File: config.mk
export PLATFORM = ihp-sg13g2
export DESIGN_NAME = cmd_ctrl
export DESIGN_NICKNAME = d
export VERILOG_FILES = /design/src/rtl/cmd_ctrl.sv
export SDC_FILE = /design/constraint.sdc
export NUM_CORES = 1
export LEC_CHECK = 0
export ABC_AREA = 1
export BUFFER_PORTS_ARGS = -buffer_cell sg13g2_buf_1
export CAP_MARGIN = 20
export CORE_MARGIN = 20
export CORE_UTILIZATION = 50
export CTS_CLUSTER_DIAMETER = 40
export DETAILED_ROUTE_END_ITERATION = 10
export GPL_TIMING_DRIVEN = 0
export PLACE_DENSITY = 0.69
export SETUP_SLACK_MARGIN = 0.1
export SKIP_LAST_GASP = 1
export SLEW_MARGIN = 20
export SYNTH_ARGS = -nofsm -noshare
export SYNTH_HDL_FRONTEND = slang
export SYNTH_SLANG_ARGS = --single-unit
export TNS_END_PERCENT = 100
File: constraint.sdc
create_clock -name clk -period 1.85 [get_ports clk]
set_input_delay 0.185 -clock clk [delete_from_list [all_inputs] [get_ports clk]]
set_output_delay 0.185 -clock clk [all_outputs]
set_load 0.1 [all_outputs]
File: src/rtl/cmd_ctrl.sv
// Framed command parser: assembles HEADER/OPC/DHI/DLO/CHK frames into shadow and active config registers.
// Latency: CHK byte strobed in cycle N -> EXEC in N+1 -> active outputs, cfg_update and ack visible in N+2.
// Backpressure: none; every rx_valid strobe is consumed, and a stalled frame is dropped by timeout.
//
// Ports:
//   clk, rst_n        system clock, asynchronous active-low reset
//   rx_byte/rx_valid  one received byte per single-cycle strobe
//   state, state_freq, state_amp, state_phase
//                     active waveform configuration driving the signal generator
//   cfg_update        one-cycle pulse whenever the active registers are loaded
//   ack_valid/ack_code
//                     one-cycle frame status (00 ok, 01 checksum, 02 opcode/range, 03 timeout)
//   err_cnt           saturating count of non-ok acks

module cmd_ctrl #(
  parameter logic [7:0]  HEADER      = 8'hA5,
  parameter logic [23:0] TIMEOUT_CYC = 24'd1_000_000,
  parameter bit          AUTO_COMMIT = 1'b0
) (
  input  logic        clk,
  input  logic        rst_n,
  input  logic [7:0]  rx_byte,
  input  logic        rx_valid,
  output logic [2:0]  state,
  output logic [11:0] state_freq,
  output logic [3:0]  state_amp,
  output logic [7:0]  state_phase,
  output logic        cfg_update,
  output logic        ack_valid,
  output logic [7:0]  ack_code,
  output logic [7:0]  err_cnt
);

  // One configuration set; used for both the shadow and the active copy.
  typedef struct packed {
    logic [2:0]  wave;
    logic [11:0] freq;
    logic [3:0]  amp;
    logic [7:0]  phase;
  } cfg_t;

  localparam cfg_t CFG_RST = '{wave: 3'd0, freq: 12'd1, amp: 4'hF, phase: 8'd0};

  localparam logic [2:0] S_IDLE = 3'd0;
  localparam logic [2:0] S_OPC  = 3'd1;
  localparam logic [2:0] S_DHI  = 3'd2;
  localparam logic [2:0] S_DLO  = 3'd3;
  localparam logic [2:0] S_CHK  = 3'd4;
  localparam logic [2:0] S_EXEC = 3'd5;

  localparam logic [7:0] OPC_WAVE   = 8'h01;
  localparam logic [7:0] OPC_FREQ   = 8'h02;
  localparam logic [7:0] OPC_AMP    = 8'h03;
  localparam logic [7:0] OPC_PHASE  = 8'h04;
  localparam logic [7:0] OPC_COMMIT = 8'h05;

  localparam logic [7:0] ACK_OK      = 8'h00;
  localparam logic [7:0] ACK_CHK_ERR = 8'h01;
  localparam logic [7:0] ACK_ARG_ERR = 8'h02;
  localparam logic [7:0] ACK_TIMEOUT = 8'h03;

  logic [2:0]  fsm_q, fsm_d;
  logic [7:0]  opc_q, dhi_q, dlo_q;
  logic        chk_ok_q, arg_ok_q;
  logic        arg_ok;
  logic [23:0] tmo_q, tmo_d;
  logic        tmo_expire;
  logic        in_frame;
  logic        exec_ok;

  cfg_t        shadow_q, shadow_d;
  cfg_t        active_q, active_d;
  logic        load_d;
  logic        ack_vld_d;
  logic [7:0]  ack_code_q, ack_code_d;
  logic        ack_vld_q;
  logic        cfg_update_q;
  logic [7:0]  err_q, err_d;

  // ---------------------------------------------------------------------------
  // Opcode / argument validation, evaluated on the bytes already captured
  // when the checksum byte arrives.
  // ---------------------------------------------------------------------------
  always_comb begin
    arg_ok = 1'b0;
    case (opc_q)
      OPC_WAVE:   arg_ok = (dlo_q <= 8'd4);
      OPC_FREQ:   arg_ok = ({dhi_q[3:0], dlo_q} != 12'd0);
      OPC_AMP:    arg_ok = 1'b1;
      OPC_PHASE:  arg_ok = 1'b1;
      OPC_COMMIT: arg_ok = 1'b1;
      default:    arg_ok = 1'b0;
    endcase
  end

  // ---------------------------------------------------------------------------
  // Frame FSM and inter-byte timeout.
  // EXEC behaves like IDLE towards rx_valid so a HEADER landing in the EXEC
  // cycle opens the next frame without losing the byte.
  // ---------------------------------------------------------------------------
  assign in_frame = (fsm_q == S_OPC) || (fsm_q == S_DHI) ||
                    (fsm_q == S_DLO) || (fsm_q == S_CHK);

  always_comb begin
    fsm_d      = fsm_q;
    tmo_d      = 24'd0;
    tmo_expire = 1'b0;

    case (fsm_q)
      S_IDLE, S_EXEC: begin
        if (rx_valid && (rx_byte == HEADER)) fsm_d = S_OPC;
        else                                 fsm_d = S_IDLE;
      end
      S_OPC:   if (rx_valid) fsm_d = S_DHI;
      S_DHI:   if (rx_valid) fsm_d = S_DLO;
      S_DLO:   if (rx_valid) fsm_d = S_CHK;
      S_CHK:   if (rx_valid) fsm_d = S_EXEC;
      default: fsm_d = S_IDLE;
    endcase

    // The counter holds the number of idle cycles since the last accepted
    // byte; a byte arriving on the expiry cycle wins over the timeout.
    if (in_frame) begin
      if (rx_valid) begin
        tmo_d = 24'd0;
      end else if (tmo_q == TIMEOUT_CYC - 24'd1) begin
        tmo_expire = 1'b1;
        fsm_d      = S_IDLE;
        tmo_d      = 24'd0;
      end else begin
        tmo_d = tmo_q + 24'd1;
      end
    end
  end

  // ---------------------------------------------------------------------------
  // Execute: shadow write, commit, and status generation.
  // ---------------------------------------------------------------------------
  assign exec_ok = chk_ok_q && arg_ok_q;

  always_comb begin
    shadow_d   = shadow_q;
    active_d   = active_q;
    load_d     = 1'b0;
    ack_vld_d  = 1'b0;
    ack_code_d = ack_code_q;

    if (fsm_q == S_EXEC) begin
      ack_vld_d = 1'b1;
      if (!chk_ok_q)      ack_code_d = ACK_CHK_ERR;
      else if (!arg_ok_q) ack_code_d = ACK_ARG_ERR;
      else                ack_code_d = ACK_OK;

      if (exec_ok) begin
        case (opc_q)
          OPC_WAVE: begin
            shadow_d.wave = dlo_q[2:0];
            if (AUTO_COMMIT) begin
              active_d.wave = dlo_q[2:0];
              load_d        = 1'b1;
            end
          end
          OPC_FREQ: begin
            shadow_d.freq = {dhi_q[3:0], dlo_q};
            if (AUTO_COMMIT) begin
              active_d.freq = {dhi_q[3:0], dlo_q};
              load_d        = 1'b1;
            end
          end
          OPC_AMP: begin
            shadow_d.amp = dlo_q[3:0];
            if (AUTO_COMMIT) begin
              active_d.amp = dlo_q[3:0];
              load_d       = 1'b1;
            end
          end
          OPC_PHASE: begin
            shadow_d.phase = dlo_q;
            if (AUTO_COMMIT) begin
              active_d.phase = dlo_q;
              load_d         = 1'b1;
            end
          end
          OPC_COMMIT: begin
            // Pulses even when nothing changed so sig_gen can resync.
            active_d = shadow_q;
            load_d   = 1'b1;
          end
          default: begin
            load_d = 1'b0;
          end
        endcase
      end
    end else if (tmo_expire) begin
      ack_vld_d  = 1'b1;
      ack_code_d = ACK_TIMEOUT;
    end
  end

  always_comb begin
    err_d = err_q;
    if (ack_vld_d && (ack_code_d != ACK_OK) && (err_q != 8'hFF)) begin
      err_d = err_q + 8'd1;
    end
  end

  // ---------------------------------------------------------------------------
  // State
  // ---------------------------------------------------------------------------
  always_ff @(posedge clk or negedge rst_n) begin
    if (!rst_n) begin
      fsm_q        <= S_IDLE;
      tmo_q        <= 24'd0;
      opc_q        <= 8'd0;
      dhi_q        <= 8'd0;
      dlo_q        <= 8'd0;
      chk_ok_q     <= 1'b0;
      arg_ok_q     <= 1'b0;
      shadow_q     <= CFG_RST;
      active_q     <= CFG_RST;
      cfg_update_q <= 1'b0;
      ack_vld_q    <= 1'b0;
      ack_code_q   <= 8'd0;
      err_q        <= 8'd0;
    end else begin
      fsm_q        <= fsm_d;
      tmo_q        <= tmo_d;
      shadow_q     <= shadow_d;
      active_q     <= active_d;
      cfg_update_q <= load_d;
      ack_vld_q    <= ack_vld_d;
      ack_code_q   <= ack_code_d;
      err_q        <= err_d;

      if (rx_valid) begin
        case (fsm_q)
          S_OPC: opc_q <= rx_byte;
          S_DHI: dhi_q <= rx_byte;
          S_DLO: dlo_q <= rx_byte;
          S_CHK: begin
            chk_ok_q <= (rx_byte == (opc_q ^ dhi_q ^ dlo_q));
            arg_ok_q <= arg_ok;
          end
          default: ;
        endcase
      end
    end
  end

  assign state       = active_q.wave;
  assign state_freq  = active_q.freq;
  assign state_amp   = active_q.amp;
  assign state_phase = active_q.phase;
  assign cfg_update  = cfg_update_q;
  assign ack_valid   = ack_vld_q;
  assign ack_code    = ack_code_q;
  assign err_cnt     = err_q;

endmodule
==> flow_summary.ini, run 1 <==
[floorplan]
coreArea_um2 = 19070
tap_cells = 0
fp.dieH_um = 180.5
initial_core_util = 0.5177
rows = 36
die-width_um = 180.5
die_area_um2 = 32590
ios = 56

[clocking]
cts_buffers = 49
clk_pin_slew_ns = 0.02
clockBufferDepth = 3
clock_latency_ns = 0.37
clock_sinks = 125
cts_tree = built
htreeDepth = 5
clockRootBuffer = buf_8
ctsHoldBuffers = 0

[global_routing]
grt_pass1_wl_um = 28370
gr-total-overflow = 0
grt_pass1_vias = 4380
antenna_found_initial = 0
grt_util_all_layers = 0.07452
grt_max_degree = 17

[synthesis]
synth-seq-cells = 125
synth_fp_nets = 557
syn_avg_cell_area_um2 = 18.08
yosysWarnings = 1
synth_area_um2 = 9874
ys_seq_area_frac = 0.6202
yosysUniqueCellTypes = 25
syn_inst = 546

[setup_path]
cp.required_ns = 2.08
worstPathMaxFanout = 8
cp-start-kind = flip-flop
criticalPathCategory = flip-flop to flip-flop
end_kind = flip-flop
arrival_ns = 1.87

[sta]
hold_violations = 0
period_share = 0.8857
grt_setup_unrepaired = yes
maxSlewHeadroom = 0.8247
fin_hold_ws_ns = 0.07593
finalSetupViolCount = 0
drv_fanout = 1
min_period_ns = 1.639
fmax_mhz = 610.3
drv_slew = 0
skew_ns = 0.01502
tightest_slew_ns = 0.4396

[layout]
antenna_cells = 0
fin_nets = 715
area_growth_pct = 23.72
stdcell_count = 705
drive_above_1_share = 0.1050

[placed_design]
place_inst = 634
portBuffers = 55
routabilityCongestion = 0.5128
dp_hpwl_um = 12580

[drt]
routedWlPerCell_um = 25.13
drt-initial-drc-count = 157
drc = 0
num_vias = 4176
avgViaCountPerCell = 5.923
firstDrtPassIters = 5
detail-route-antenna-nets = 0
routed_wl_um = 17720

[status]
violations = fanout limit
status = finished with violations

[min_path]
hp-class = input pin to flip-flop

[power_and_ir_drop]
irDropWorstVdd_uv = 5344
pwr_density_cell_nw_per_um2 = 734.6
total_leakage_power_nw = 516.7

[flow_run]
maxCapViolations = 0
area by class of cell:
cell class	count	area, µm²
Fill cell	917	6857
Sequential cell	125	6127
Multi-Input combinational cell	335	3282
Clock buffer	49	1504
Timing Repair Buffer	107	780.2
Inverter	71	390.1
Buffer	15	116.1
Clock inverter	3	16.33
repair_timing:
| action | 4_1_cts | 5_1_grt |
|---|---|---|
| resized for setup | 4 | 8 |
| setup endpoints to repair | 25 | 24 |
| setup buffers | 11 | 8 |
| gates cloned | 0 | 0 |
| pin swaps | 9 | 12 |
cell usage after synthesis (all sizes together):
library cell / n / share of area
buf: 15 / 0.011
a21oi: 11 / 0.010
dfrbpq: 125 / 0.62
xor2: 10 / 0.015
and2: 1 / 0.00092
mux2: 19 / 0.035
nand2: 77 / 0.058
nor2: 54 / 0.040
nor4: 8 / 0.0088
a22oi: 3 / 0.0033
nand2b: 3 / 0.0028
o21ai: 55 / 0.051
nor2b: 14 / 0.013
inv: 71 / 0.039
nor3: 38 / 0.040
nand3b: 2 / 0.0026
nand4: 6 / 0.0066
a221oi: 2 / 0.0029
nand3: 13 / 0.012
xnor2: 19 / 0.028
power by group:
group          switching [mW]  internal [mW]  total [mW]
registers               0.202           4.12        4.32
logic                   0.716          0.374        1.09
clock network            1.00           2.56        3.56
total                    1.92           7.05        8.97
worst paths after layout:
| path | startpoint | endpoint | slack, ns | cells past startpoint |
|---|---|---|---|---|
| max in group asynchronous | rst_n | tmo_q[4] | 1.02 | 4 |
| min | rx_byte[6] | dlo_q[6] | 0.08 | 3 |
| max | tmo_q[8] | err_cnt[2] | 0.21 | 11 |
| min in group asynchronous | rst_n | err_cnt[6] | 0.22 | 2 |
| max reg2reg | tmo_q[8] | err_cnt[2] | 0.21 | 11 |
| min reg2reg | ack_code[5] | ack_code[5] | 0.27 | 1 |
per-stage QoR:
stage / util / total power, mW / area, µm² / setup TNS, ns / setup WS (ns)
after floorplan: - / 5.078 / 9874 / 0 / 0.2691
after global placement: 0.5386 / 5.364 / 10270 / -179.61 / -1.462
after detailed placement: 0.5512 / 5.397 / 10510 / -0.09560 / -0.05973
after CTS: 0.6360 / 8.993 / 12130 / 0 / 0.1034
after global routing: 0.6405 / 9.277 / 12220 / 0 / 0.06201
final: 0.6405 / 8.974 / 12220 / 0 / 0.2114
per-layer routing:
layer | vias up | wire [µm] | track usage
Metal5 | - | 0 | 0
Metal2 | 1912 | 9800 | 0.1911
Metal1 | 2205 | - | -
Metal3 | 59 | 7663 | 0.1158
Metal4 | 0 | 255 | 0
cells in the final DEF, fill, tap and decap left out:
cell type,count
nor2_2,2
buf_8,33
a22oi_1,3
buf_1,119
nor2b_1,13
buf_2,2
a221oi_1,2
inv_2,2
a21oi_1,11
nand4_1,6
xor2_1,10
buf_16,16
nand2_1,72
nor3_1,28
xnor2_1,19
nand3b_1,2
nand2b_1,3
nor2_1,52
nand2_2,5
mux2_1,19
and2_1,1
nor4_1,8
nand3_1,13
dfrbpq_1,123
inv_1,72
buf_4,1
o21ai_1,55
nor3_2,10
nor2b_2,1
dfrbpq_2,2
worst max-delay path, stage by stage (launching register included):
cell	delay, ns
dfrbpq_1	0.19
nor4_1	0.28
nand3_1	0.16
nor3_2	0.11
and2_1	0.12
nor2_1	0.06
inv_2	0.05
buf_2	0.12
nand3_1	0.10
buf_4	0.12
nor3_2	0.10
xnor2_1	0.11
flip-flops by register name, summed over array words and instances, names as in the netlist:
signal and flops:
shadow_q 27, fsm_q 3, state_amp 4, opc_q 8, state 3, err_cnt 8, arg_ok_q 1, dhi_q 8
dlo_q 8, tmo_q 24, state_phase 8, ack_valid 1, chk_ok_q 1, ack_code 8, state_freq 12, cfg_update 1
cell families after synthesis:
family	count (synthesis)	share of synthesized area
compound gates	71	0.06688
xor+xnor	29	0.04263
buf+inv	86	0.05035
flops	125	0.6202
mux	19	0.03491
simple gates	216	0.1850
No activity file was read; power rests on OpenSTA's default activity.
==> run 2, diff against run 1 <==
CELL_PAD_IN_SITES_DETAIL_PLACEMENT = 1   (was not set)
CELL_PAD_IN_SITES_GLOBAL_PLACEMENT = 2   (was not set)
CORE_UTILIZATION = 40   (was 50)
PLACE_DENSITY = 0.78   (was 0.69)
==> run 2 against run 1 <==
  * The run still ends with fanout limit unresolved
  * Count of clock-buffer cells in the layout unchanged
  * Register-to-register slack worse by 0.17 ns
  * First-iteration DRC count up 9.6%
  * Final area up 3.3%
  * Sequential power about the same
  * Critical path type unchanged
  * Non-clock buffer count up 43
  * Utilization down 11 points
  * Power up 1.5%
==> flow_summary.ini, run 2 (synthesis gave the netlist of run 1 again) <==
[placed_design]
place_ws_ns = -0.08400
dp_hpwl_um = 14340
portBuffers = 55
routabilityCongestion = 0.5198

[clocking]
cts_tree = built
clock_latency_ns = 0.37
htreeDepth = 5
clk_pin_slew_ns = 0.02
clock_sinks = 125
cts_buffers = 49
clockRootBuffer = buf_8
clockBufferDepth = 3
ctsHoldBuffers = 0

[setup_path]
cp.required_ns = 2.08
cp_cell_sequence = buf_1, buf_1, buf_1, buf_1, buf_1, buf_1, buf_1, buf_1, buf_1, buf_1, buf_1, buf_1, buf_1, buf_1, buf_1, buf_1, buf_1, buf_1, buf_1, buf_1, nor2_1, nor3_1
critPathMaxStageDelay_ns = 0.18
r2r_setup_slack_ns = 0.04
path_delay_family = buffers and inverters
crit_cells = 22
slowest_stage = dfrbpq_2
endpoint = tmo_q[1]
rr_endpoint = tmo_q[1]
cp.buffers_inverters = 20
arrival_ns = 2.04
end_kind = flip-flop
cp-start-kind = flip-flop
reg2reg_from = tmo_q[0]
criticalPathCategory = flip-flop to flip-flop
worstPathMaxFanout = 2
startpoint = tmo_q[0]
path_common_cell = buf_1
reg2reg_depth = 22

[sta]
hold_violations = 0
grt_setup_unrepaired = yes
tightest_slew_ns = 0.4411
min_period_ns = 1.812
period_share = 0.9794
drv_fanout = 1
skew_ns = 0.01515
drv_slew = 0
maxSlewHeadroom = 0.8241
fmax_mhz = 551.9
totalNegativeSetupSlack_ns = 0
finalSetupViolCount = 0
setup_ws_ns = 0.03810
fin_hold_ws_ns = 0.08826

[floorplan]
die-width_um = 197.1
fp.dieH_um = 197.1
coreArea_um2 = 23660
initial_core_util = 0.4173
rows = 40
tap_cells = 0
ios = 56
die_area_um2 = 38850

[layout]
fillers = 1540
fin_nets = 758
layout_common_cells = 153 x buf_1, 123 x dfrbpq_1, 71 x nand2_1, 70 x inv_1, 55 x o21ai_1
largest_reg_flops = 27
multi_input_area_um2 = 3324
regMostFlops = shadow_q
utilization = 0.5336
antenna_cells = 0
seqCellArea_um2 = 6127
area_growth_pct = 27.86
drive_above_1_share = 0.1257
layout_commonest_cell = buf_1

[drt]
drt-initial-drc-count = 172
num_vias = 4346
routed_wl_um = 20580
drc = 0
routedWlPerCell_um = 27.51
detail-route-antenna-nets = 0
firstDrtPassIters = 4
avgViaCountPerCell = 5.810

[global_routing]
gr-total-overflow = 0
grt_util_all_layers = 0.07062
antenna_found_initial = 0
grt_pass1_wl_um = 31470
grt_pass1_vias = 4573
grt_max_degree = 17

[status]
status = finished with violations
violations = fanout limit

[flow_run]
maxCapViolations = 0

[power_and_ir_drop]
pwr_density_cell_nw_per_um2 = 721.4
power.total_mw = 9.108
total_leakage_power_nw = 701.5
irDropWorstVdd_uv = 16310

[min_path]
hp-class = input pin to flip-flop
min_path_cells = 3
[run 2: cell types whose count changed in the layout (fill, tap and decap cells not counted), moves of 2 or more]
cell	previous run	this run
inv_1	72	70
buf_1	119	153
buf_8	33	35
nor3_2	10	12
nor3_1	28	26
nor2_2	2	6
inv_2	2	4
nor2_1	52	48
buf_2	2	8
[run 2: worst min path at each step]
stage                      startpoint           to  slack, ns
after global placement    ack_code[3]  ack_code[3]       0.26
final                      rx_byte[0]     dlo_q[0]       0.09
after CTS                  rx_byte[6]     opc_q[6]       0.08
after floorplan              tmo_q[0]     tmo_q[0]       0.26
after global routing       rx_byte[0]     dhi_q[0]       0.06
after detailed placement  ack_code[7]  ack_code[7]       0.27
[run 2: metrics by stage]
step,std cells,instance area [µm²]
after global routing,748,12620
after floorplan,546,9874
after global placement,601,10270
final,748,12620
after CTS,716,12290
after detailed placement,636,10530
[run 2: where the power goes]
group | internal (mW) | switching, mW
Combinational | 0.432 | 0.766
Clock | 2.56 | 1.02
Sequential | 4.12 | 0.212
Total | 7.11 | 2.00
[run 2: worst register-to-register path, delay by kind of cell (launching register included)]
family | cells | stage delay (ns)
buffers and inverters | 20 | 1.33
DFF | 1 | 0.18
and+or+nand+nor | 2 | 0.14
[run 2: cell type report]
cell class / count / area share
multi-input cells: 335 / 0.2633
clock buffers: 49 / 0.1191
repair buffers: 150 / 0.09054
flip-flops and latches: 125 / 0.4853
clock inverters: 3 / 0.001293
inverters: 71 / 0.03119
plain buffers: 15 / 0.009198
[run 2: repair_timing]
item                       4_1_cts  5_1_grt
resized for setup                7       27
pin swaps                       12       23
setup buffers                   28       32
setup endpoints to repair       32       26
[run 2: layer usage]
layer	up-vias	share of wire	wire length [µm]	GRT usage
Metal1	2292	-	-	-
Metal2	2026	0.58	11920	0.1860
Metal3	28	0.42	8542	0.1057
Metal4	0	0.0057	117	0
Metal5	-	0	0	0
==> run 3, diff against run 2 <==
CORE_UTILIZATION = 41   (was 40)
CTS_BUF_LIST = sg13g2_buf_8   (was not set)
PLACE_DENSITY = 0.8   (was 0.78)
==> run 3 against run 2 <==
  * Critical path depth fell by 10
  * Count of clock-buffer cells in the layout did not move
  * First-iteration DRC count decreased by 27%
  * Worst setup slack better by 0.12 ns
  * Power is 9.3% lower
  * Clock power decreased by 21%
  * Worst hold slack gained 0.059 ns
  * The flow still finishes with violations (fanout limit)
  * Sequential share of layout area rose by 2.8 points
  * Via count shrank 5.3%
  * Clock skew fell by 0.010 ns
  * Critical endpoint is now tmo_q[22]
  * Register-to-register slack better by 0.12 ns
  * Largest cell class unchanged
  * Final cell count fell by 5.1%
==> flow_summary.ini, run 3 (synthesis gave the netlist of run 1 again) <==
[setup_path]
slowest_stage = dfrbpq_2
r2r_setup_slack_ns = 0.15
arrival_ns = 1.88
worstPathMaxFanout = 4
startpoint = tmo_q[1]
end_kind = flip-flop
cp.required_ns = 2.03
reg2reg_from = tmo_q[1]
criticalPathCategory = flip-flop to flip-flop
cp.buffers_inverters = 2
path_delay_family = simple AND/OR/NAND/NOR gates
critPathMaxStageDelay_ns = 0.19
cp_cell_sequence = nand2_2, nor3_2, nand4_1, nor3_2, nand3_1, buf_4, nor3_2, nand3_1, nor3_2, buf_1, o21ai_1, nor2b_1
path_common_cell = nor3_2
cp-start-kind = flip-flop

[sta]
period_share = 0.9164
min_period_ns = 1.695
skew_ns = 0.005136
maxSlewHeadroom = 0.8252
fin_hold_ws_ns = 0.1470
finalSetupViolCount = 0
hold_violations = 0
totalNegativeSetupSlack_ns = 0
drv_fanout = 1
fmax_mhz = 589.9
drv_slew = 0
tightest_slew_ns = 0.4382
grt_setup_unrepaired = yes

[min_path]
hp-start = rx_byte[1]
hp-class = input pin to flip-flop

[power_and_ir_drop]
p_comb_frac = 0.134
seqPwrFrac = 0.524
pwr_density_cell_nw_per_um2 = 691.7
total_leakage_power_nw = 715.3
irDropWorstVdd_uv = 9094
power.net_switching_mw = 1.830
swShare = 0.2215
power.internal_mw = 6.431
power.total_mw = 8.262
p_clk_frac = 0.342

[global_routing]
antenna_found_initial = 0
grt_max_degree = 17
grt_pass1_vias = 4430
gr-total-overflow = 0
grt_pass1_wl_um = 29760
grt_util_all_layers = 0.06797

[drt]
routedWlPerCell_um = 26.72
detail-route-antenna-nets = 0
firstDrtPassIters = 4
avgViaCountPerCell = 5.797
num_vias = 4116
dr_wl_metal3_um = 8405
routed_wl_um = 18970
routed-wl-metal4_um = 122
drc = 0
drt-initial-drc-count = 125
metal2Wirelength_um = 10440

[placed_design]
dp_hpwl_um = 14010
portBuffers = 55
place_inst = 636
routabilityCongestion = 0.5307

[clocking]
cts_buffers = 49
clock_sinks = 125
clockRootBuffer = buf_8
ctsHoldBuffers = 0
htreeDepth = 5
clock_latency_ns = 0.30
clockBufferDepth = 3
cts_tree = built
clk_pin_slew_ns = 0.02

[floorplan]
initial_core_util = 0.4225
fp.dieH_um = 195.2
ios = 56
tap_cells = 0
die-width_um = 195.2
rows = 40
die_area_um2 = 38100
coreArea_um2 = 23370

[flow_run]
maxCapViolations = 0

[layout]
largest_reg_flops = 27
fillers = 1555
layout_common_cells = 123 x dfrbpq_1, 122 x buf_1, 72 x nand2_1, 68 x inv_1, 55 x o21ai_1
layout_commonest_cell = dfrbpq_1
stdcell_count = 710
fin_nets = 720
regMostFlops = shadow_q
drive_above_1_share = 0.1169
antenna_cells = 0
area_growth_pct = 20.97

[status]
violations = fanout limit
status = finished with violations
run 3: cell count changes in the layout (fill, tap and decap cells not counted), moves of 6 or more:
cell    before  now
buf_1      153  122
buf_2        8    2
buf_16      16    0
buf_8       35   49
run 3: layer usage:
layer	track usage	part of all wire
Metal2	0.1687	0.55
Metal3	0.1097	0.44
Metal4	0	0.0064
Metal5	0	0
run 3: through the flow:
stage,utilization,setup WS (ns),instance area (µm²)
final,0.5111,0.1547,11940
after global routing,0.5111,-0.01712,11940
after CTS,0.5034,0.1020,11760
after detailed placement,0.4505,-0.1200,10530
after global placement,0.4396,-1.511,10270
after floorplan,-,0.2691,9874
run 3: cell type report:
cell class | instances | area, µm² | area share
Multi-Input combinational cell | 335 | 3300 | 0.2763
Inverter | 71 | 397.4 | 0.03327
Sequential cell | 125 | 6127 | 0.5130
Clock buffer | 49 | 1156 | 0.09676
Timing Repair Buffer | 112 | 831.0 | 0.06957
Clock inverter | 3 | 16.33 | 0.001367
Buffer | 15 | 116.1 | 0.009722
run 3: worst paths after layout:
path / cells after the start / to
hold / removal: 3 / dhi_q[1]
max in group asynchronous: 5 / dhi_q[6]
setup / recovery: 12 / tmo_q[22]
hold reg to reg: 1 / ack_code[3]
setup reg to reg: 12 / tmo_q[22]
min in group asynchronous: 3 / err_cnt[7]
run 3: power by group through the flow:
stage	Sequential, mW	Combinational, mW	Clock, mW
after CTS	4.33	1.10	2.87
after floorplan	4.43	0.646	0
after detailed placement	4.35	1.08	0
final	4.33	1.11	2.82
after global placement	4.37	1.02	0
after global routing	4.36	1.24	2.99
run 3: worst register-to-register path: cells and delay by family, from the launching register on:
family / cells / stage delay [ns]
buffers and inverters: 2 / 0.21
and+or+nand+nor: 9 / 1.10
DFF: 1 / 0.19
AOI/OAI and AO/OA: 1 / 0.06
run 3: what timing repair did:
item / 4_1_cts / 5_1_grt
hold endpoints to repair: 0 / 0
endpoints found under the setup margin: 27 / 39
gates resized for setup: 5 / 15
pin swaps: 4 / 15
setup buffers: 5 / 17
